## config.mk

```make
export PLATFORM = asap7
export DESIGN_NAME = uart_echo_fifo
export DESIGN_NICKNAME = d
export VERILOG_FILES = /design/src/rtl/uart_echo_pkg.sv /design/src/rtl/uart_echo_fifo_sync_fifo.sv /design/src/rtl/uart_echo_fifo.sv
export SDC_FILE = /design/constraint.sdc
export NUM_CORES = 1
export LEC_CHECK = 0
export BUFFER_PORTS_ARGS = -buffer_cell BUFx2_ASAP7_75t_R
export CAP_MARGIN = 20
export CORE_UTILIZATION = 55
export CORNER = TC
export DETAILED_ROUTE_END_ITERATION = 10
export PLACE_DENSITY = 0.78
export SETUP_SLACK_MARGIN = 15.0
export SYNTH_ARGS = -nofsm -noshare
export SYNTH_HDL_FRONTEND = slang
export SYNTH_HIERARCHICAL = 1
export SYNTH_MINIMUM_KEEP_SIZE = 0
export SYNTH_SLANG_ARGS = --single-unit
```

## constraint.sdc

```tcl
# times in ps, capacitances in fF
create_clock -name clk -period 1290 [get_ports clk]
set_clock_uncertainty 15 [all_clocks]
set_input_delay 64.5 -clock clk [delete_from_list [all_inputs] [get_ports clk]]
set_output_delay 64.5 -clock clk [all_outputs]
set_load 0.5 [all_outputs]
```

## src/rtl/uart_echo_pkg.sv

```systemverilog
// Shared definitions for the uart echo path: mode encodings, the CR
// character that triggers a line flush, the transmit FSM state type and
// the per-byte case transform.
package uart_echo_pkg;

    localparam logic [1:0] MODE_PASS  = 2'd0;
    localparam logic [1:0] MODE_UPPER = 2'd1;
    localparam logic [1:0] MODE_LOWER = 2'd2;
    localparam logic [1:0] MODE_LINE  = 2'd3;

    localparam logic [7:0] CHAR_CR = 8'h0D;

    typedef enum logic [1:0] {
        ST_IDLE      = 2'd0,
        ST_WAIT_BUSY = 2'd1,
        ST_WAIT_DONE = 2'd2
    } echo_state_t;

    // Case transform applied as a byte enters the FIFO; non-letters pass through.
    function automatic logic [7:0] xform_byte(input logic [1:0] mode, input logic [7:0] b);
        logic [7:0] r;
        r = b;
        if (mode == MODE_UPPER && b >= 8'h61 && b <= 8'h7A) begin
            r = b - 8'h20;
        end else if (mode == MODE_LOWER && b >= 8'h41 && b <= 8'h5A) begin
            r = b + 8'h20;
        end
        return r;
    endfunction

endpackage

```

## src/rtl/uart_echo_fifo_sync_fifo.sv

```systemverilog
// Generic synchronous FIFO, power-of-two depth.
// Ports: clk, rst_n (sync, active low), push/wdata, pop, head_c (combinational
// head-of-queue data), full, empty, level (registered occupancy).
// A push while full or a pop while empty is ignored.
module sync_fifo #(
    parameter int unsigned DEPTH = 16,
    parameter int unsigned WIDTH = 8
) (
    input  logic                       clk,
    input  logic                       rst_n,
    input  logic                       push,
    input  logic [WIDTH-1:0]           wdata,
    input  logic                       pop,
    output logic [WIDTH-1:0]           head_c,
    output logic                       full,
    output logic                       empty,
    output logic [$clog2(DEPTH):0]     level
);
    localparam int unsigned AW = (DEPTH > 1) ? $clog2(DEPTH) : 1;
    localparam int unsigned LW = $clog2(DEPTH) + 1;

    logic [WIDTH-1:0] mem [DEPTH];
    logic [AW-1:0]    wr_ptr;
    logic [AW-1:0]    rd_ptr;
    logic [LW-1:0]    level_next;
    logic             do_push;
    logic             do_pop;

    assign do_push = push && !full;
    assign do_pop  = pop && !empty;
    assign head_c  = mem[rd_ptr];

    // Occupancy update; simultaneous push and pop leaves it unchanged.
    always_comb begin
        level_next = level;
        case ({do_push, do_pop})
            2'b10:   level_next = level + LW'(1);
            2'b01:   level_next = level - LW'(1);
            default: level_next = level;
        endcase
    end

    // Storage array, no reset needed.
    always_ff @(posedge clk) begin
        if (do_push) begin
            mem[wr_ptr] <= wdata;
        end
    end

    // Pointers wrap naturally because DEPTH is a power of two.
    always_ff @(posedge clk) begin
        if (!rst_n) begin
            wr_ptr <= '0;
            rd_ptr <= '0;
            level  <= '0;
            full   <= 1'b0;
            empty  <= 1'b1;
        end else begin
            if (do_push) wr_ptr <= wr_ptr + AW'(1);
            if (do_pop)  rd_ptr <= rd_ptr + AW'(1);
            level <= level_next;
            full  <= (level_next == LW'(DEPTH));
            empty <= (level_next == '0);
        end
    end

endmodule

```

## src/rtl/uart_echo_fifo.sv

```systemverilog
// Echo engine between the uart receive and transmit byte interfaces.
// Received bytes are case-transformed, queued and replayed to the transmitter
// one at a time with a tx_start/tx_busy handshake.
// Ports: clk, rst_n (sync active low), mode, rx_valid/rx_data/rx_error,
// tx_start/tx_data/tx_busy, fifo_level, overflow, timeout, err_count,
// rx_count, tx_count.
// Build option: define ECHO_STATS_EN to get live rx_count/tx_count counters;
// otherwise both ports read 0.
module uart_echo_fifo
    import uart_echo_pkg::*;
#(
    parameter int unsigned DEPTH        = 16,
    parameter int unsigned CNT_WIDTH    = 16,
    parameter int unsigned BUSY_TIMEOUT = 16
) (
    input  logic                    clk,
    input  logic                    rst_n,
    input  logic [1:0]              mode,
    input  logic                    rx_valid,
    input  logic [7:0]              rx_data,
    input  logic                    rx_error,
    output logic                    tx_start,
    output logic [7:0]              tx_data,
    input  logic                    tx_busy,
    output logic [$clog2(DEPTH):0]  fifo_level,
    output logic                    overflow,
    output logic                    timeout,
    output logic [CNT_WIDTH-1:0]    err_count,
    output logic [CNT_WIDTH-1:0]    rx_count,
    output logic [CNT_WIDTH-1:0]    tx_count
);
    localparam int unsigned TW = $clog2(BUSY_TIMEOUT + 1);

    echo_state_t   state, state_next;
    logic [7:0]    wdata;
    logic [7:0]    head_c;
    logic          full, empty;
    logic          push_c, pop_c;
    logic          drain_en;
    logic          flush, flush_next;
    logic          tx_start_next;
    logic [7:0]    tx_data_next;
    logic          timeout_next;
    logic [TW-1:0] wait_cnt, wait_cnt_next;

    assign wdata  = xform_byte(mode, rx_data);
    // Full is judged on the occupancy before this cycle, so a pop cannot make room.
    assign push_c = rx_valid && !rx_error && !full;

    sync_fifo #(.DEPTH(DEPTH), .WIDTH(8)) u_fifo (
        .clk    (clk),
        .rst_n  (rst_n),
        .push   (push_c),
        .wdata  (wdata),
        .pop    (pop_c),
        .head_c (head_c),
        .full   (full),
        .empty  (empty),
        .level  (fifo_level)
    );

    // Line mode holds bytes until a CR arrives or the FIFO fills, then drains to empty.
    always_comb begin
        flush_next = flush;
        if (mode != MODE_LINE) begin
            flush_next = 1'b0;
        end else if ((push_c && wdata == CHAR_CR) || full) begin
            flush_next = 1'b1;
        end else if (empty) begin
            flush_next = 1'b0;
        end
    end

    assign drain_en = !empty && ((mode != MODE_LINE) || flush);

    // Transmit handshake FSM: next state and registered-output next values.
    always_comb begin
        state_next    = state;
        tx_start_next = 1'b0;
        tx_data_next  = tx_data;
        timeout_next  = timeout;
        wait_cnt_next = wait_cnt;
        pop_c         = 1'b0;
        case (state)
            ST_IDLE: begin
                if (drain_en && !tx_busy) begin
                    pop_c         = 1'b1;
                    tx_start_next = 1'b1;
                    tx_data_next  = head_c;
                    wait_cnt_next = '0;
                    state_next    = ST_WAIT_BUSY;
                end
            end
            ST_WAIT_BUSY: begin
                if (tx_busy) begin
                    state_next = ST_WAIT_DONE;
                end else if (wait_cnt == TW'(BUSY_TIMEOUT - 1)) begin
                    // Transmitter never took the byte; give up on it.
                    timeout_next = 1'b1;
                    state_next   = ST_IDLE;
                end else begin
                    wait_cnt_next = wait_cnt + TW'(1);
                end
            end
            ST_WAIT_DONE: begin
                if (!tx_busy) begin
                    state_next = ST_IDLE;
                end
            end
            default: state_next = ST_IDLE;
        endcase
    end

    // State, handshake outputs and error tracking.
    always_ff @(posedge clk) begin
        if (!rst_n) begin
            state     <= ST_IDLE;
            tx_start  <= 1'b0;
            tx_data   <= '0;
            timeout   <= 1'b0;
            wait_cnt  <= '0;
            flush     <= 1'b0;
            overflow  <= 1'b0;
            err_count <= '0;
        end else begin
            state    <= state_next;
            tx_start <= tx_start_next;
            tx_data  <= tx_data_next;
            timeout  <= timeout_next;
            wait_cnt <= wait_cnt_next;
            flush    <= flush_next;
            if (rx_valid && !rx_error && full) begin
                overflow <= 1'b1;
            end
            if (rx_valid && rx_error && (err_count != '1)) begin
                err_count <= err_count + CNT_WIDTH'(1);
            end
        end
    end

`ifdef ECHO_STATS_EN
    logic [CNT_WIDTH-1:0] rx_cnt_q, tx_cnt_q;

    // Saturating accepted/completed byte counters.
    always_ff @(posedge clk) begin
        if (!rst_n) begin
            rx_cnt_q <= '0;
            tx_cnt_q <= '0;
        end else begin
            if (push_c && (rx_cnt_q != '1)) begin
                rx_cnt_q <= rx_cnt_q + CNT_WIDTH'(1);
            end
            if (state == ST_WAIT_DONE && !tx_busy && (tx_cnt_q != '1)) begin
                tx_cnt_q <= tx_cnt_q + CNT_WIDTH'(1);
            end
        end
    end

    assign rx_count = rx_cnt_q;
    assign tx_count = tx_cnt_q;
`else
    assign rx_count = '0;
    assign tx_count = '0;
`endif

endmodule
```

==> impl_results.html, run 1 <==
<table>
<tr><th>Metric</th><th>Value</th></tr>
<tr><th colspan="2">Synth</th></tr>
<tr><td>Yosys warnings</td><td>33</td></tr>
<tr><td>Cell type contributing the most total cell area after synthesis</td><td>DFFHQNx1</td></tr>
<tr><td>Fraction of registers with async set/reset</td><td>0%</td></tr>
<tr><td>Area share of the largest cell type after synthesis</td><td>between 40% and 50%</td></tr>
<tr><td>Post-synthesis sequential area ratio</td><td>between 40% and 50%</td></tr>
<tr><td>Cells taking the most area after synthesis</td><td>DFFHQNx1, NAND2x1, OA211x2, AO21x1, OA21x2</td></tr>
<tr><td>Most numerous cell in the Yosys netlist</td><td>DFFHQNx1</td></tr>
<tr><td>Yosys reg bits</td><td>between 150 and 200</td></tr>
<tr><td>Commonest cells post-synth</td><td>DFFHQNx1, NAND2x1, INVx1</td></tr>
<tr><td>Total standard cell area after synthesis</td><td>131 um2</td></tr>
<tr><td>Cell count after synthesis</td><td>roughly 1,000</td></tr>
<tr><td>Number of distinct standard cells referenced by the synthesized netlist</td><td>39</td></tr>
<tr><td>Dominant register cell in the synthesized netlist</td><td>DFFHQNx1</td></tr>
<tr><td>Avg Cell Area, Syn</td><td>between 0.1 and 0.15 um2</td></tr>
<tr><th colspan="2">Layout</th></tr>
<tr><td>Fraction of layout cells with a size suffix above 1</td><td>approximately 28%</td></tr>
<tr><td>Diode insertion count for antenna repair</td><td>0</td></tr>
<tr><td>Final #Nets</td><td>about 1,000</td></tr>
<tr><td>Layout area overhead</td><td>3.51%</td></tr>
<tr><td>Fill cells</td><td>roughly 1,200</td></tr>
<tr><td>Final standard cell area without fillers</td><td>roughly 140 um2</td></tr>
<tr><th colspan="2">Critical path</th></tr>
<tr><td>Cell type group with the largest total delay on the critical path</td><td>simple AND/OR/NAND/NOR gates</td></tr>
<tr><td>Required arrival time at the worst endpoint</td><td>~1400 ps</td></tr>
<tr><td>Chain of cells forming the critical path</td><td>INVx1, OR5x1, INVx1, NAND2x1, NOR2x1, FAx1, AND3x1, AND4x1, OA21x2, OA21x2, AND3x2</td></tr>
<tr><td>Buf+Inv Stages, Crit Path</td><td>2</td></tr>
<tr><td>Critical Setup Path Class</td><td>register to register</td></tr>
<tr><td>Kind of end point of the critical path</td><td>register</td></tr>
<tr><td>Top fanout value on the critical path</td><td>13</td></tr>
<tr><td>WP data arrival</td><td>589 ps</td></tr>
<tr><td>Largest stage delay on the critical path</td><td>72 ps</td></tr>
<tr><td>CP startpoint kind</td><td>register</td></tr>
<tr><td>Cell with the largest stage delay on the worst path</td><td>DFFHQNx1</td></tr>
<tr><th colspan="2">Global route</th></tr>
<tr><td>Total routing resource utilization after global routing</td><td>roughly 9.2%</td></tr>
<tr><td>Wire length of the first global-routing pass</td><td>around 3.6 mm</td></tr>
<tr><td>Pin count of the biggest net entering global routing</td><td>65</td></tr>
<tr><td>Vias in the first global route</td><td>about 7,500</td></tr>
<tr><td>Final global-route overflow total</td><td>0</td></tr>
<tr><th colspan="2">Timing</th></tr>
<tr><td>Number of max-slew violations in the final report</td><td>0</td></tr>
<tr><td>Actual slew at the worst max-slew pin</td><td>between 200 and 300 ps</td></tr>
<tr><td>Final setup fails</td><td>0</td></tr>
<tr><td>Portion of the clock cycle consumed by the worst path in the final layout</td><td>40.9%</td></tr>
<tr><td>Setup TNS</td><td>0 ps</td></tr>
<tr><td>Setup repair after global routing missed its margin</td><td>no</td></tr>
<tr><td>Normalized max-slew margin</td><td>19.9%</td></tr>
<tr><td>Fmax</td><td>around 1900 MHz</td></tr>
<tr><td>Shortest clock period the worst path allows after layout</td><td>between 500 and 600 ps</td></tr>
<tr><td>Final hold vios</td><td>0</td></tr>
<tr><th colspan="2">Detailed routing</th></tr>
<tr><td>Drt first pass iters</td><td>4</td></tr>
<tr><td>Number of vias per cell</td><td>between 7 and 8</td></tr>
<tr><td>Detailed-route DRC error count</td><td>0</td></tr>
<tr><td>Initial drt markers</td><td>about 160</td></tr>
<tr><td>Post-route antenna net violation count</td><td>0</td></tr>
<tr><td>Average wire per standard cell</td><td>a little under 2 um</td></tr>
<tr><td>Final routed wirelength across all metal layers</td><td>2.27 mm</td></tr>
<tr><td>Total via count in the routed design</td><td>8,181</td></tr>
<tr><th colspan="2">Clock tree</th></tr>
<tr><td>Number of buffers on the longest clock path</td><td>2</td></tr>
<tr><td>Count of H-tree levels built during CTS</td><td>4</td></tr>
<tr><td>CTS Root Buffer Type</td><td>BUFx4</td></tr>
<tr><td>Clock latency on the worst-skew pair</td><td>roughly 87 ps</td></tr>
<tr><td>CTS tree</td><td>done</td></tr>
<tr><td>Total clock buffers created by CTS</td><td>17</td></tr>
<tr><td>Post-cts repair resize count</td><td>0</td></tr>
<tr><td>Setup repair bufs after CTS</td><td>0</td></tr>
<tr><td>Clock sinks</td><td>182</td></tr>
<tr><td>Clock slew at reported path FFs</td><td>~19 ps</td></tr>
<tr><th colspan="2">Placed design</th></tr>
<tr><td>Half-perimeter wire length after detailed placement</td><td>about 1.5 mm</td></tr>
<tr><td>Final GP Congestion</td><td>around 0.53</td></tr>
<tr><td># port buffers</td><td>46</td></tr>
<tr><td>Total placed instance area</td><td>between 100 and 150 um2</td></tr>
<tr><th colspan="2">Floorplan</th></tr>
<tr><td>Effective utilization at floorplan</td><td>between 50% and 60%</td></tr>
<tr><td>Die width</td><td>approximately 17 um</td></tr>
<tr><td>Area of the core region</td><td>between 200 and 250 um2</td></tr>
<tr><td>Top-level I/O count</td><td>79</td></tr>
<tr><td>Total Die Area</td><td>303 um2</td></tr>
<tr><td>Die outline height</td><td>between 15 and 20 um</td></tr>
<tr><td>Count of standard-cell rows</td><td>between 50 and 60</td></tr>
<tr><th colspan="2">Power</th></tr>
<tr><td>Power density of the placed cells</td><td>~2900 nW/um2</td></tr>
<tr><td>Static leakage power</td><td>between 100 and 150 nW</td></tr>
<tr><td>Worst IR drop on VDD</td><td>1.09 mV</td></tr>
<tr><th colspan="2">Hold path</th></tr>
<tr><td>Class of the worst hold path</td><td>input pin to register</td></tr>
<tr><th colspan="2">Outcome</th></tr>
<tr><td>Result of the run</td><td>finished clean</td></tr>
<tr><th colspan="2">Flow run</th></tr>
<tr><td># Max-Cap Violations</td><td>0</td></tr>
</table>
==> cell usage in the layout, fill, tap and decap left out, drive strengths merged, types with 2 or more instances in the layout <==
master / n
DFFHQN: 182
NAND2: 126
INV: 121
AO21: 93
OA21: 79
OA211: 73
NOR2: 73
BUF: 69
OR3: 41
AND3: 35
TIELO: 32
OAI21: 22
OR2: 20
AND2: 17
AND4: 11
XNOR2: 8
OR4: 7
AOI21: 7
CKINVDC: 6
NOR3: 5
OR5: 4
XOR2: 2
AND5: 2
==> power by group <==
group	internal, mW	total [mW]	switching, mW	leakage, nW
registers	0.186	0.196	0.00980	39.6
logic	0.0286	0.0511	0.0224	81.3
clock network	0.0670	0.143	0.0756	7.79
total	0.282	0.389	0.108	129
==> flip-flops by register name, summed over array words and instances, names as in the netlist, named ones only <==
register       flops
u_fifo/level       5
u_fifo/empty       1
state              2
flush              1
timeout            1
tx_start           1
err_count         16
overflow           1
u_fifo/rd_ptr      4
u_fifo/full        1
wait_cnt           5
u_fifo/wr_ptr      4
u_fifo/mem       128
tx_data            8
==> worst register-to-register path, delay by kind of cell, from the launching register on <==
kind / cells / stage delay [ps]
AO/OA/AOI/OAI: 2 / 52
adder cells (fa/ha/maj): 1 / 39
buffers and inverters: 2 / 90
flip-flops: 1 / 72
AND/OR/NAND/NOR: 6 / 252
==> worst paths after layout <==
check	depth (start not counted)	slack (ps)	endpoint	start
min	3	2	flush	rx_data[5]
max	11	762	u_fifo/full	u_fifo/empty
min reg2reg	1	38	timeout	timeout
max reg2reg	11	762	u_fifo/full	u_fifo/empty
==> cells by family after synthesis <==
group | Yosys count | share of synthesized area [%]
buf+inv | 218 | 11.8
xor+xnor | 10 | 1.26
other cells | 1 | 0.0335
fa+ha+maj | 1 | 0.156
compound gates | 277 | 21.9
flops | 182 | 40.7
simple gates | 342 | 24.2
==> cell type report <==
type                       count  area, um2  share of cell area (%)
tie                           32       1.40                    1.04
clock inverter                13       2.97                    2.20
multi-input combinational    630       62.0                    45.9
clock buffer                  19       3.65                    2.70
sequential                   182       53.1                    39.3
inverter                     114       5.02                    3.71
timing repair buffer          50       3.67                    2.72
tap                          112       3.27                    2.42
==> what timing repair did <==
item | CTS | global route
hold buffers | 1 | 1
endpoints found under the hold margin | 1 | 1
setup endpoints to repair | 0 | 0
==> per-stage QoR <==
stage / cells / hold WS, ps / util [%] / total power [mW] / worst slack [ps]
finish: 1152 / 2.08 / 58.3 / 0.389 / 762
detailed placement: 1118 / 38.7 / 55.4 / 0.252 / 745
CTS: 1151 / 1.94 / 58.2 / 0.390 / 766
global placement: 1118 / 38.8 / 55.4 / 0.252 / 756
floorplan: 1062 / 36.9 / - / 0.249 / 822
global route: 1152 / 0.812 / 58.3 / 0.399 / 741
==> layer usage <==
metal	GRT usage [%]	wire length [um]	up-vias
M6	0	0	0
M5	1.72	41	0
M3	18.3	1110	379
M1	-	-	3326
M7	0	0	-
M2	22.0	934	4420
M4	2.56	188	56
No activity file was read; power rests on OpenSTA's default activity.
==> inputs of run 2 (changes only) <==
--- a/config.mk
+++ b/config.mk
@@ -5,12 +5,13 @@
 export SDC_FILE = /design/constraint.sdc
 export NUM_CORES = 1
 export LEC_CHECK = 0
+export ABC_AREA = 1
 export BUFFER_PORTS_ARGS = -buffer_cell BUFx2_ASAP7_75t_R
 export CAP_MARGIN = 20
 export CORE_UTILIZATION = 55
 export CORNER = TC
 export DETAILED_ROUTE_END_ITERATION = 10
-export PLACE_DENSITY = 0.78
+export PLACE_DENSITY = 0.81
 export SETUP_SLACK_MARGIN = 15.0
 export SYNTH_ARGS = -nofsm -noshare
 export SYNTH_HDL_FRONTEND = slang
==> constraint.sdc (replaced) <==
# times in ps, capacitances in fF
create_clock -name clk -period 450 [get_ports clk]
set_clock_uncertainty 15 [all_clocks]
set_input_delay 22.5 -clock clk [delete_from_list [all_inputs] [get_ports clk]]
set_output_delay 22.5 -clock clk [all_outputs]
set_load 0.5 [all_outputs]
==> run 2 against run 1 <==
Net effect: sequential power rose to 2.9 times the previous value; highest routed layer unchanged; flip-flop and latch count is the same; via count rose by 5.7%; design area rose by 3.9%; die area is 1.1% higher.
==> impl_results.html, run 2 <==
<table>
<tr><th>Metric</th><th>Value</th></tr>
<tr><th colspan="2">Layout</th></tr>
<tr><td>Final #Nets</td><td>between 1,000 and 1,500</td></tr>
<tr><td>Most used cells in the layout excluding fill and tap cells</td><td>AO21x1, DFFHQNx1, NOR2x1, BUFx2, AOI21x1</td></tr>
<tr><td>Diode insertion count for antenna repair</td><td>0</td></tr>
<tr><td>Fraction of layout cells with a size suffix above 1</td><td>20.3%</td></tr>
<tr><td>Largest registers</td><td>u_fifo/mem: 128 flops, err_count: 16 flops, tx_data: 8 flops</td></tr>
<tr><td>Layout area overhead</td><td>6.20%</td></tr>
<tr><td>Max FFs per register</td><td>approximately 130</td></tr>
<tr><td>Final instance count without filler cells</td><td>roughly 1,200</td></tr>
<tr><td>Most common library cell in the layout ignoring fill and taps</td><td>AO21x1</td></tr>
<tr><td>Largest register by flop count</td><td>u_fifo/mem</td></tr>
<tr><th colspan="2">Power</th></tr>
<tr><td>Power density of the placed cells</td><td>around 8200 nW/um2</td></tr>
<tr><td>Pwr Total</td><td>about 1.2 mW</td></tr>
<tr><td>Worst IR drop on VDD</td><td>approximately 3.2 mV</td></tr>
<tr><td>Static leakage power</td><td>~130 nW</td></tr>
<tr><th colspan="2">Detailed routing</th></tr>
<tr><td>Detailed-route DRC error count</td><td>0</td></tr>
<tr><td>Final routed wirelength across all metal layers</td><td>between 2 and 2.5 mm</td></tr>
<tr><td>Number of vias per cell</td><td>7.18</td></tr>
<tr><td>M2 routed wirelength after detailed routing</td><td>about 930 um</td></tr>
<tr><td>Post-route antenna net violation count</td><td>0</td></tr>
<tr><td>M4 Routed Length</td><td>210 um</td></tr>
<tr><td>Sum of M3 wire segment lengths after detailed routing</td><td>approximately 1.2 mm</td></tr>
<tr><td>Average wire per standard cell</td><td>2.02 um</td></tr>
<tr><td>Total via count in the routed design</td><td>between 8,000 and 9,000</td></tr>
<tr><td>Initial drt markers</td><td>180</td></tr>
<tr><td>Drt first pass iters</td><td>4</td></tr>
<tr><th colspan="2">Clock tree</th></tr>
<tr><td>Number of buffers on the longest clock path</td><td>2</td></tr>
<tr><td>Post-cts repair resize count</td><td>0</td></tr>
<tr><td>Clock latency on the worst-skew pair</td><td>slightly below 90 ps</td></tr>
<tr><td>CTS tree</td><td>done</td></tr>
<tr><td>Count of H-tree levels built during CTS</td><td>4</td></tr>
<tr><td>Clock slew at reported path FFs</td><td>around 19 ps</td></tr>
<tr><td>Clock sinks</td><td>182</td></tr>
<tr><td>CTS Root Buffer Type</td><td>BUFx4</td></tr>
<tr><td>Total clock buffers created by CTS</td><td>17</td></tr>
<tr><th colspan="2">Critical path</th></tr>
<tr><td>Cell type group with the largest total delay on the critical path</td><td>simple AND/OR/NAND/NOR gates</td></tr>
<tr><td>Required arrival time at the worst endpoint</td><td>just over 500 ps</td></tr>
<tr><td>Top fanout value on the critical path</td><td>16</td></tr>
<tr><td>Launch point of the worst reg-to-reg path</td><td>u_fifo/full</td></tr>
<tr><td>R2R depth</td><td>9</td></tr>
<tr><td>WP data arrival</td><td>455 ps</td></tr>
<tr><td>CP startpoint kind</td><td>register</td></tr>
<tr><td>Largest stage delay on the critical path</td><td>around 85 ps</td></tr>
<tr><td>Critical Setup Path Class</td><td>register to register</td></tr>
<tr><td>RR Endpoint</td><td>u_fifo/mem[15][6]</td></tr>
<tr><td>Kind of end point of the critical path</td><td>register</td></tr>
<tr><td>Buf+Inv Stages, Crit Path</td><td>2</td></tr>
<tr><td>Cell with the largest stage delay on the worst path</td><td>AND3x1</td></tr>
<tr><td>Worst reg-to-reg setup slack</td><td>approximately 58 ps</td></tr>
<tr><td>Chain of cells forming the critical path</td><td>INVx1, INVx1, AND3x1, NAND2x2, OR2x6, NOR2x2, AND3x1, NOR2x1, AO21x2</td></tr>
<tr><th colspan="2">Synth</th></tr>
<tr><td>Commonest cells post-synth</td><td>AO21x1, DFFHQNx1, NOR2x1</td></tr>
<tr><td>Yosys warnings</td><td>33</td></tr>
<tr><td>Yosys reg bits</td><td>about 180</td></tr>
<tr><td>Cell count after synthesis</td><td>~1,000</td></tr>
<tr><td>Most numerous cell in the Yosys netlist</td><td>AO21x1</td></tr>
<tr><td>Post-synthesis sequential area ratio</td><td>40.1%</td></tr>
<tr><td>Number of distinct standard cells referenced by the synthesized netlist</td><td>36</td></tr>
<tr><td>Dominant register cell in the synthesized netlist</td><td>DFFHQNx1</td></tr>
<tr><td>Fraction of registers with async set/reset</td><td>0%</td></tr>
<tr><td>Cells taking the most area after synthesis</td><td>DFFHQNx1, AO21x1, NOR2x1, AOI21x1, BUFx2</td></tr>
<tr><td>Area share of the largest cell type after synthesis</td><td>roughly 40%</td></tr>
<tr><td>Cell type contributing the most total cell area after synthesis</td><td>DFFHQNx1</td></tr>
<tr><td>Avg Cell Area, Syn</td><td>0.128 um2</td></tr>
<tr><td>Total standard cell area after synthesis</td><td>about 130 um2</td></tr>
<tr><th colspan="2">Timing</th></tr>
<tr><td>Final hold vios</td><td>0</td></tr>
<tr><td>Setup WS post-layout</td><td>58.1 ps</td></tr>
<tr><td>Shortest clock period the worst path allows after layout</td><td>slightly below 400 ps</td></tr>
<tr><td>Setup repair after global routing missed its margin</td><td>no</td></tr>
<tr><td>Number of max-slew violations in the final report</td><td>0</td></tr>
<tr><td>Actual slew at the worst max-slew pin</td><td>roughly 170 ps</td></tr>
<tr><td>Setup TNS</td><td>0 ps</td></tr>
<tr><td>Normalized max-slew margin</td><td>a little under half</td></tr>
<tr><td>Worst-case hold slack</td><td>~3.7 ps</td></tr>
<tr><td>Final setup fails</td><td>0</td></tr>
<tr><td>Fmax</td><td>2550 MHz</td></tr>
<tr><td>Portion of the clock cycle consumed by the worst path in the final layout</td><td>roughly 87%</td></tr>
<tr><th colspan="2">Global route</th></tr>
<tr><td>Pin count of the biggest net entering global routing</td><td>between 60 and 70</td></tr>
<tr><td>Final global-route overflow total</td><td>0</td></tr>
<tr><td>Vias in the first global route</td><td>7,996</td></tr>
<tr><td>Total routing resource utilization after global routing</td><td>9.75%</td></tr>
<tr><td>Wire length of the first global-routing pass</td><td>~3.9 mm</td></tr>
<tr><th colspan="2">Hold path</th></tr>
<tr><td>Class of the worst hold path</td><td>input pin to register</td></tr>
<tr><td>Worst hold path depth</td><td>5</td></tr>
<tr><td>Min-Delay Endpoint</td><td>err_count[15]</td></tr>
<tr><td>Hold Startpoint</td><td>rx_error</td></tr>
<tr><th colspan="2">Placed design</th></tr>
<tr><td>Placement-stage worst setup slack</td><td>67.7 ps</td></tr>
<tr><td>Half-perimeter wire length after detailed placement</td><td>1.56 mm</td></tr>
<tr><td># port buffers</td><td>46</td></tr>
<tr><td>Placed insts</td><td>~1,100</td></tr>
<tr><td>Final GP Congestion</td><td>between 0.5 and 0.6</td></tr>
<tr><th colspan="2">Flow run</th></tr>
<tr><td># Max-Cap Violations</td><td>0</td></tr>
<tr><th colspan="2">Outcome</th></tr>
<tr><td>Result of the run</td><td>finished clean</td></tr>
<tr><th colspan="2">Floorplan</th></tr>
<tr><td>Area of the core region</td><td>between 200 and 250 um2</td></tr>
<tr><td>Die outline height</td><td>between 15 and 20 um</td></tr>
<tr><td>Total Die Area</td><td>roughly 300 um2</td></tr>
<tr><td>Die width</td><td>between 15 and 20 um</td></tr>
<tr><td>Count of standard-cell rows</td><td>57</td></tr>
<tr><td>Top-level I/O count</td><td>79</td></tr>
<tr><td>Effective utilization at floorplan</td><td>around 56%</td></tr>
</table>
==> run 2: cell types whose count changed in the layout (fill, tap and decap cells not counted), sizes merged, moves of 22 or more <==
cell / before / now
AO21: 93 / 236
NOR2: 73 / 167
NAND2: 126 / 46
OA211: 73 / 1
AOI21: 7 / 67
OA21: 79 / 30
BUF: 69 / 115
INV: 121 / 81
OR3: 41 / 19
==> run 2: where the power goes <==
part	internal, mW	switching, mW
Sequential	0.535	0.0269
Clock	0.226	0.209
Combinational	0.0789	0.0805
==> run 2: timing repair <==
action                                 CTS  global route
hold buffers                            36             0
endpoints found under the hold margin  148             0
setup buffers                            0             0
==> run 2: how the worst max path moves through the flow <==
stage	startpoint	endpoint	cells after the start	slack, ps
after global placement	u_fifo/full	u_fifo/mem[11][6]	8	76
after floorplan	u_fifo/empty	u_fifo/full	13	58
after global routing	u_fifo/full	u_fifo/mem[11][6]	9	43
after CTS	u_fifo/full	u_fifo/mem[11][6]	9	63
after detailed placement	u_fifo/empty	u_fifo/full	12	68
final	u_fifo/full	u_fifo/mem[15][6]	9	58
==> run 2: kinds of logic (layout without fill, tap and decap cells) <==
| kind of cell | after synthesis | after routing | synth area share (%) |
|---|---|---|---|
| compound gates | 353 | 353 | 25.8 |
| xor+xnor | 10 | 10 | 1.22 |
| fa+ha+maj | 1 | 1 | 0.154 |
| buf+inv | 177 | 200 | 10.4 |
| flops | 182 | 182 | 40.1 |
| other cells | 1 | 32 | 0.0331 |
| simple gates | 312 | 312 | 22.3 |
==> run 2: routing by layer <==
layer	up-vias	global-route usage [%]	share of wire, %
M6	0	0	0
M2	4658	22.7	38
M7	-	0	0
M5	0	2.11	2.6
M3	484	20.2	50
M1	3436	-	-
M4	72	2.42	8.6
==> run 2: through the flow <==
stage                     area [um2]  utilization, %
after detailed placement         131            55.2
after global placement           131            55.2
after floorplan                  134               -
after global routing             140            59.1
final                            140            59.1
after CTS                        140            59.1
==> run 2: final cells by class <==
type | instances | area [um2]
clock buffers | 21 | 4.43
clock inverters | 11 | 2.25
fillers | 1130 | 97.3
inverters | 74 | 3.38
multi-input cells | 676 | 65.4
flip-flops and latches | 182 | 53.1
well taps | 114 | 3.32
tie cells | 32 | 1.40
repair buffers | 94 | 7.14
==> run 2: worst min-delay path: stages <==
cell and delay (ps):
BUFx2 15, BUFx2 18, AND2x2 25, AO21x1 22, AND2x2 18
==> inputs of run 3 (changes only) <==
--- a/config.mk
+++ b/config.mk
@@ -8,10 +8,10 @@
 export ABC_AREA = 1
 export BUFFER_PORTS_ARGS = -buffer_cell BUFx2_ASAP7_75t_R
 export CAP_MARGIN = 20
-export CORE_UTILIZATION = 55
+export CORE_UTILIZATION = 50
 export CORNER = TC
 export DETAILED_ROUTE_END_ITERATION = 10
-export PLACE_DENSITY = 0.81
+export PLACE_DENSITY = 0.75
 export SETUP_SLACK_MARGIN = 15.0
 export SYNTH_ARGS = -nofsm -noshare
 export SYNTH_HDL_FRONTEND = slang
==> run 3 against run 2 <==
Net effect: utilization decreased by 4.8 points; sequential share of layout area increased by 0.12 points; via count fell by 0.39%; die area rose by 8.8%; global-route usage shrank 0.80 points; routed wire length up 1.1%; clock power shrank 8.3%; non-clock buffer count grew 1; total power is 3.0% lower; first-iteration DRC count down 20%; cell count increased by 0.42%; combinational power hardly changed; highest routed layer unchanged.
==> impl_results.html, run 3 (same netlist as run 2, synthesis figures left out) <==
<table>
<tr><th>Metric</th><th>Value</th></tr>
<tr><th colspan="2">Power</th></tr>
<tr><td>Pwr Total</td><td>around 1.1 mW</td></tr>
<tr><td>Power density of the placed cells</td><td>around 8000 nW/um2</td></tr>
<tr><td>Worst IR drop on VDD</td><td>roughly 2.8 mV</td></tr>
<tr><td>Static leakage power</td><td>between 100 and 150 nW</td></tr>
<tr><th colspan="2">Detailed routing</th></tr>
<tr><td>Number of vias per cell</td><td>7.13</td></tr>
<tr><td>Detailed-route DRC error count</td><td>0</td></tr>
<tr><td>Total via count in the routed design</td><td>roughly 8,600</td></tr>
<tr><td>Average wire per standard cell</td><td>slightly above 2 um</td></tr>
<tr><td>Drt first pass iters</td><td>4</td></tr>
<tr><td>Post-route antenna net violation count</td><td>0</td></tr>
<tr><td>Initial drt markers</td><td>144</td></tr>
<tr><td>Final routed wirelength across all metal layers</td><td>2.46 mm</td></tr>
<tr><th colspan="2">Floorplan</th></tr>
<tr><td>Total Die Area</td><td>~330 um2</td></tr>
<tr><td>Count of standard-cell rows</td><td>59</td></tr>
<tr><td>Effective utilization at floorplan</td><td>between 50% and 60%</td></tr>
<tr><td>Die outline height</td><td>18.3 um</td></tr>
<tr><td>Top-level I/O count</td><td>between 70 and 80</td></tr>
<tr><td>Area of the core region</td><td>between 200 and 300 um2</td></tr>
<tr><td>Die width</td><td>18.3 um</td></tr>
<tr><th colspan="2">Critical path</th></tr>
<tr><td>Cell with the largest stage delay on the worst path</td><td>DFFHQNx1</td></tr>
<tr><td>Crit. path cell count</td><td>12</td></tr>
<tr><td>Chain of cells forming the critical path</td><td>INVx1, AOI21x1, AND3x1, NAND2x2, NOR2x2, FAx1, INVx1, AND5x1, NOR2x1, AOI21x1, NAND2x1, INVx1</td></tr>
<tr><td>R2R depth</td><td>12</td></tr>
<tr><td>Kind of end point of the critical path</td><td>register</td></tr>
<tr><td>Largest stage delay on the critical path</td><td>approximately 65 ps</td></tr>
<tr><td>Top fanout value on the critical path</td><td>7</td></tr>
<tr><td>Required arrival time at the worst endpoint</td><td>just over 500 ps</td></tr>
<tr><td>CP startpoint kind</td><td>register</td></tr>
<tr><td>Buf+Inv Stages, Crit Path</td><td>3</td></tr>
<tr><td>Most used cell, CP</td><td>INVx1</td></tr>
<tr><td>Cell type group with the largest total delay on the critical path</td><td>simple AND/OR/NAND/NOR gates</td></tr>
<tr><td>Critical Setup Path Class</td><td>register to register</td></tr>
<tr><td>WP data arrival</td><td>447 ps</td></tr>
<tr><th colspan="2">Clock tree</th></tr>
<tr><td>Clock latency on the worst-skew pair</td><td>~87 ps</td></tr>
<tr><td>Post-cts repair resize count</td><td>0</td></tr>
<tr><td>Clock slew at reported path FFs</td><td>roughly 19 ps</td></tr>
<tr><td>CTS Root Buffer Type</td><td>BUFx4</td></tr>
<tr><td>CTS tree</td><td>done</td></tr>
<tr><td>Clock sinks</td><td>about 180</td></tr>
<tr><td>Number of buffers on the longest clock path</td><td>2</td></tr>
<tr><td>Count of H-tree levels built during CTS</td><td>4</td></tr>
<tr><td>Total clock buffers created by CTS</td><td>17</td></tr>
<tr><td>Setup repair bufs after CTS</td><td>0</td></tr>
<tr><th colspan="2">Placed design</th></tr>
<tr><td>Final GP Congestion</td><td>approximately 0.55</td></tr>
<tr><td>Placement-stage worst setup slack</td><td>roughly 63 ps</td></tr>
<tr><td># port buffers</td><td>46</td></tr>
<tr><td>Half-perimeter wire length after detailed placement</td><td>between 1.5 and 2 mm</td></tr>
<tr><td>Total placed instance area</td><td>around 130 um2</td></tr>
<tr><th colspan="2">Layout</th></tr>
<tr><td>Fraction of layout cells with a size suffix above 1</td><td>about a fifth</td></tr>
<tr><td>Most common library cell in the layout ignoring fill and taps</td><td>AO21x1</td></tr>
<tr><td>Layout area overhead</td><td>5.86%</td></tr>
<tr><td>Diode insertion count for antenna repair</td><td>0</td></tr>
<tr><td>Largest registers</td><td>u_fifo/mem: 128 flops, err_count: 16 flops, tx_data: 8 flops</td></tr>
<tr><td>Fill cells</td><td>around 1,300</td></tr>
<tr><td>Final standard cell area without fillers</td><td>140 um2</td></tr>
<tr><td>Most used cells in the layout excluding fill and tap cells</td><td>AO21x1, DFFHQNx1, NOR2x1, BUFx2, AOI21x1</td></tr>
<tr><td>Final #Nets</td><td>between 1,000 and 1,500</td></tr>
<tr><td>Largest register by flop count</td><td>u_fifo/mem</td></tr>
<tr><td>Max FFs per register</td><td>~130</td></tr>
<tr><th colspan="2">Global route</th></tr>
<tr><td>Wire length of the first global-routing pass</td><td>roughly 3.9 mm</td></tr>
<tr><td>Pin count of the biggest net entering global routing</td><td>between 60 and 70</td></tr>
<tr><td>Vias in the first global route</td><td>7,863</td></tr>
<tr><td>Total routing resource utilization after global routing</td><td>around 8.9%</td></tr>
<tr><td>Final global-route overflow total</td><td>0</td></tr>
<tr><th colspan="2">Outcome</th></tr>
<tr><td>Result of the run</td><td>finished clean</td></tr>
<tr><th colspan="2">Timing</th></tr>
<tr><td>Shortest clock period the worst path allows after layout</td><td>approximately 390 ps</td></tr>
<tr><td>Final hold vios</td><td>0</td></tr>
<tr><td>Actual slew at the worst max-slew pin</td><td>175 ps</td></tr>
<tr><td>Setup TNS</td><td>0 ps</td></tr>
<tr><td>Number of max-slew violations in the final report</td><td>0</td></tr>
<tr><td>Portion of the clock cycle consumed by the worst path in the final layout</td><td>between 80% and 90%</td></tr>
<tr><td>Setup repair after global routing missed its margin</td><td>no</td></tr>
<tr><td>Final setup fails</td><td>0</td></tr>
<tr><td>Normalized max-slew margin</td><td>a little under half</td></tr>
<tr><td>Setup WS post-layout</td><td>just over 60 ps</td></tr>
<tr><td>Fmax</td><td>between 2000 and 3000 MHz</td></tr>
<tr><th colspan="2">Hold path</th></tr>
<tr><td>Class of the worst hold path</td><td>input pin to register</td></tr>
<tr><td>Worst hold path depth</td><td>5</td></tr>
<tr><th colspan="2">Flow run</th></tr>
<tr><td># Max-Cap Violations</td><td>0</td></tr>
</table>
-- run 3: layout make-up --
type	instances	area (um2)	share of cell area [%]
tap	118	3.44	2.46
inverter	74	3.38	2.42
sequential	182	53.1	37.9
clock buffer	22	4.27	3.05
multi-input combinational	676	65.4	46.7
tie	32	1.40	1.00
clock inverter	10	1.62	1.16
timing repair buffer	95	7.36	5.26
-- run 3: worst paths after layout --
path / start / end / slack (ps)
hold / removal: rx_error / err_count[15] / 5
hold reg to reg: wait_cnt[3] / wait_cnt[3] / 39
setup reg to reg: u_fifo/empty / u_fifo/level[4] / 61
setup / recovery: u_fifo/empty / u_fifo/level[4] / 61
-- run 3: routing by layer --
layer	global-route usage [%]	vias to the layer above	routed length (um)
M7	0	-	0
M6	0	0	0
M5	2.07	0	51
M4	1.94	61	206
M3	18.1	438	1200
M2	21.4	4679	1010
M1	-	3438	-
-- run 3: repair_timing --
item	in CTS	in global routing
setup endpoints to repair	0	0
hold endpoints to repair	141	0
hold buffers	35	0
-- run 3: worst reg2reg max path, stage by stage (launching register included) --
cell and delay [ps]:
DFFHQNx1 65, INVx1 20, AOI21x1 16, AND3x1 37
NAND2x2 26, NOR2x2 23, FAx1 35, INVx1 28
AND5x1 52, NOR2x1 16, AOI21x1 15, NAND2x1 16
INVx1 11
-- run 3: power by group --
part | total [mW] | internal (mW) | switching [mW]
Combinational | 0.159 | 0.0793 | 0.0801
Sequential | 0.564 | 0.537 | 0.0269
Clock | 0.399 | 0.208 | 0.191
Total | 1.12 | 0.824 | 0.298
-- run 3: per-stage QoR --
step           hold WS (ps)  std cells  util [%]
2_1_floorplan          15.7       1067         -
3_3_place_gp           38.8       1142      51.0
3_5_place_dp           38.1       1142      51.0
4_1_cts                2.32       1209      54.2
5_1_grt                1.51       1209      54.2
6_report               5.47       1209      54.2
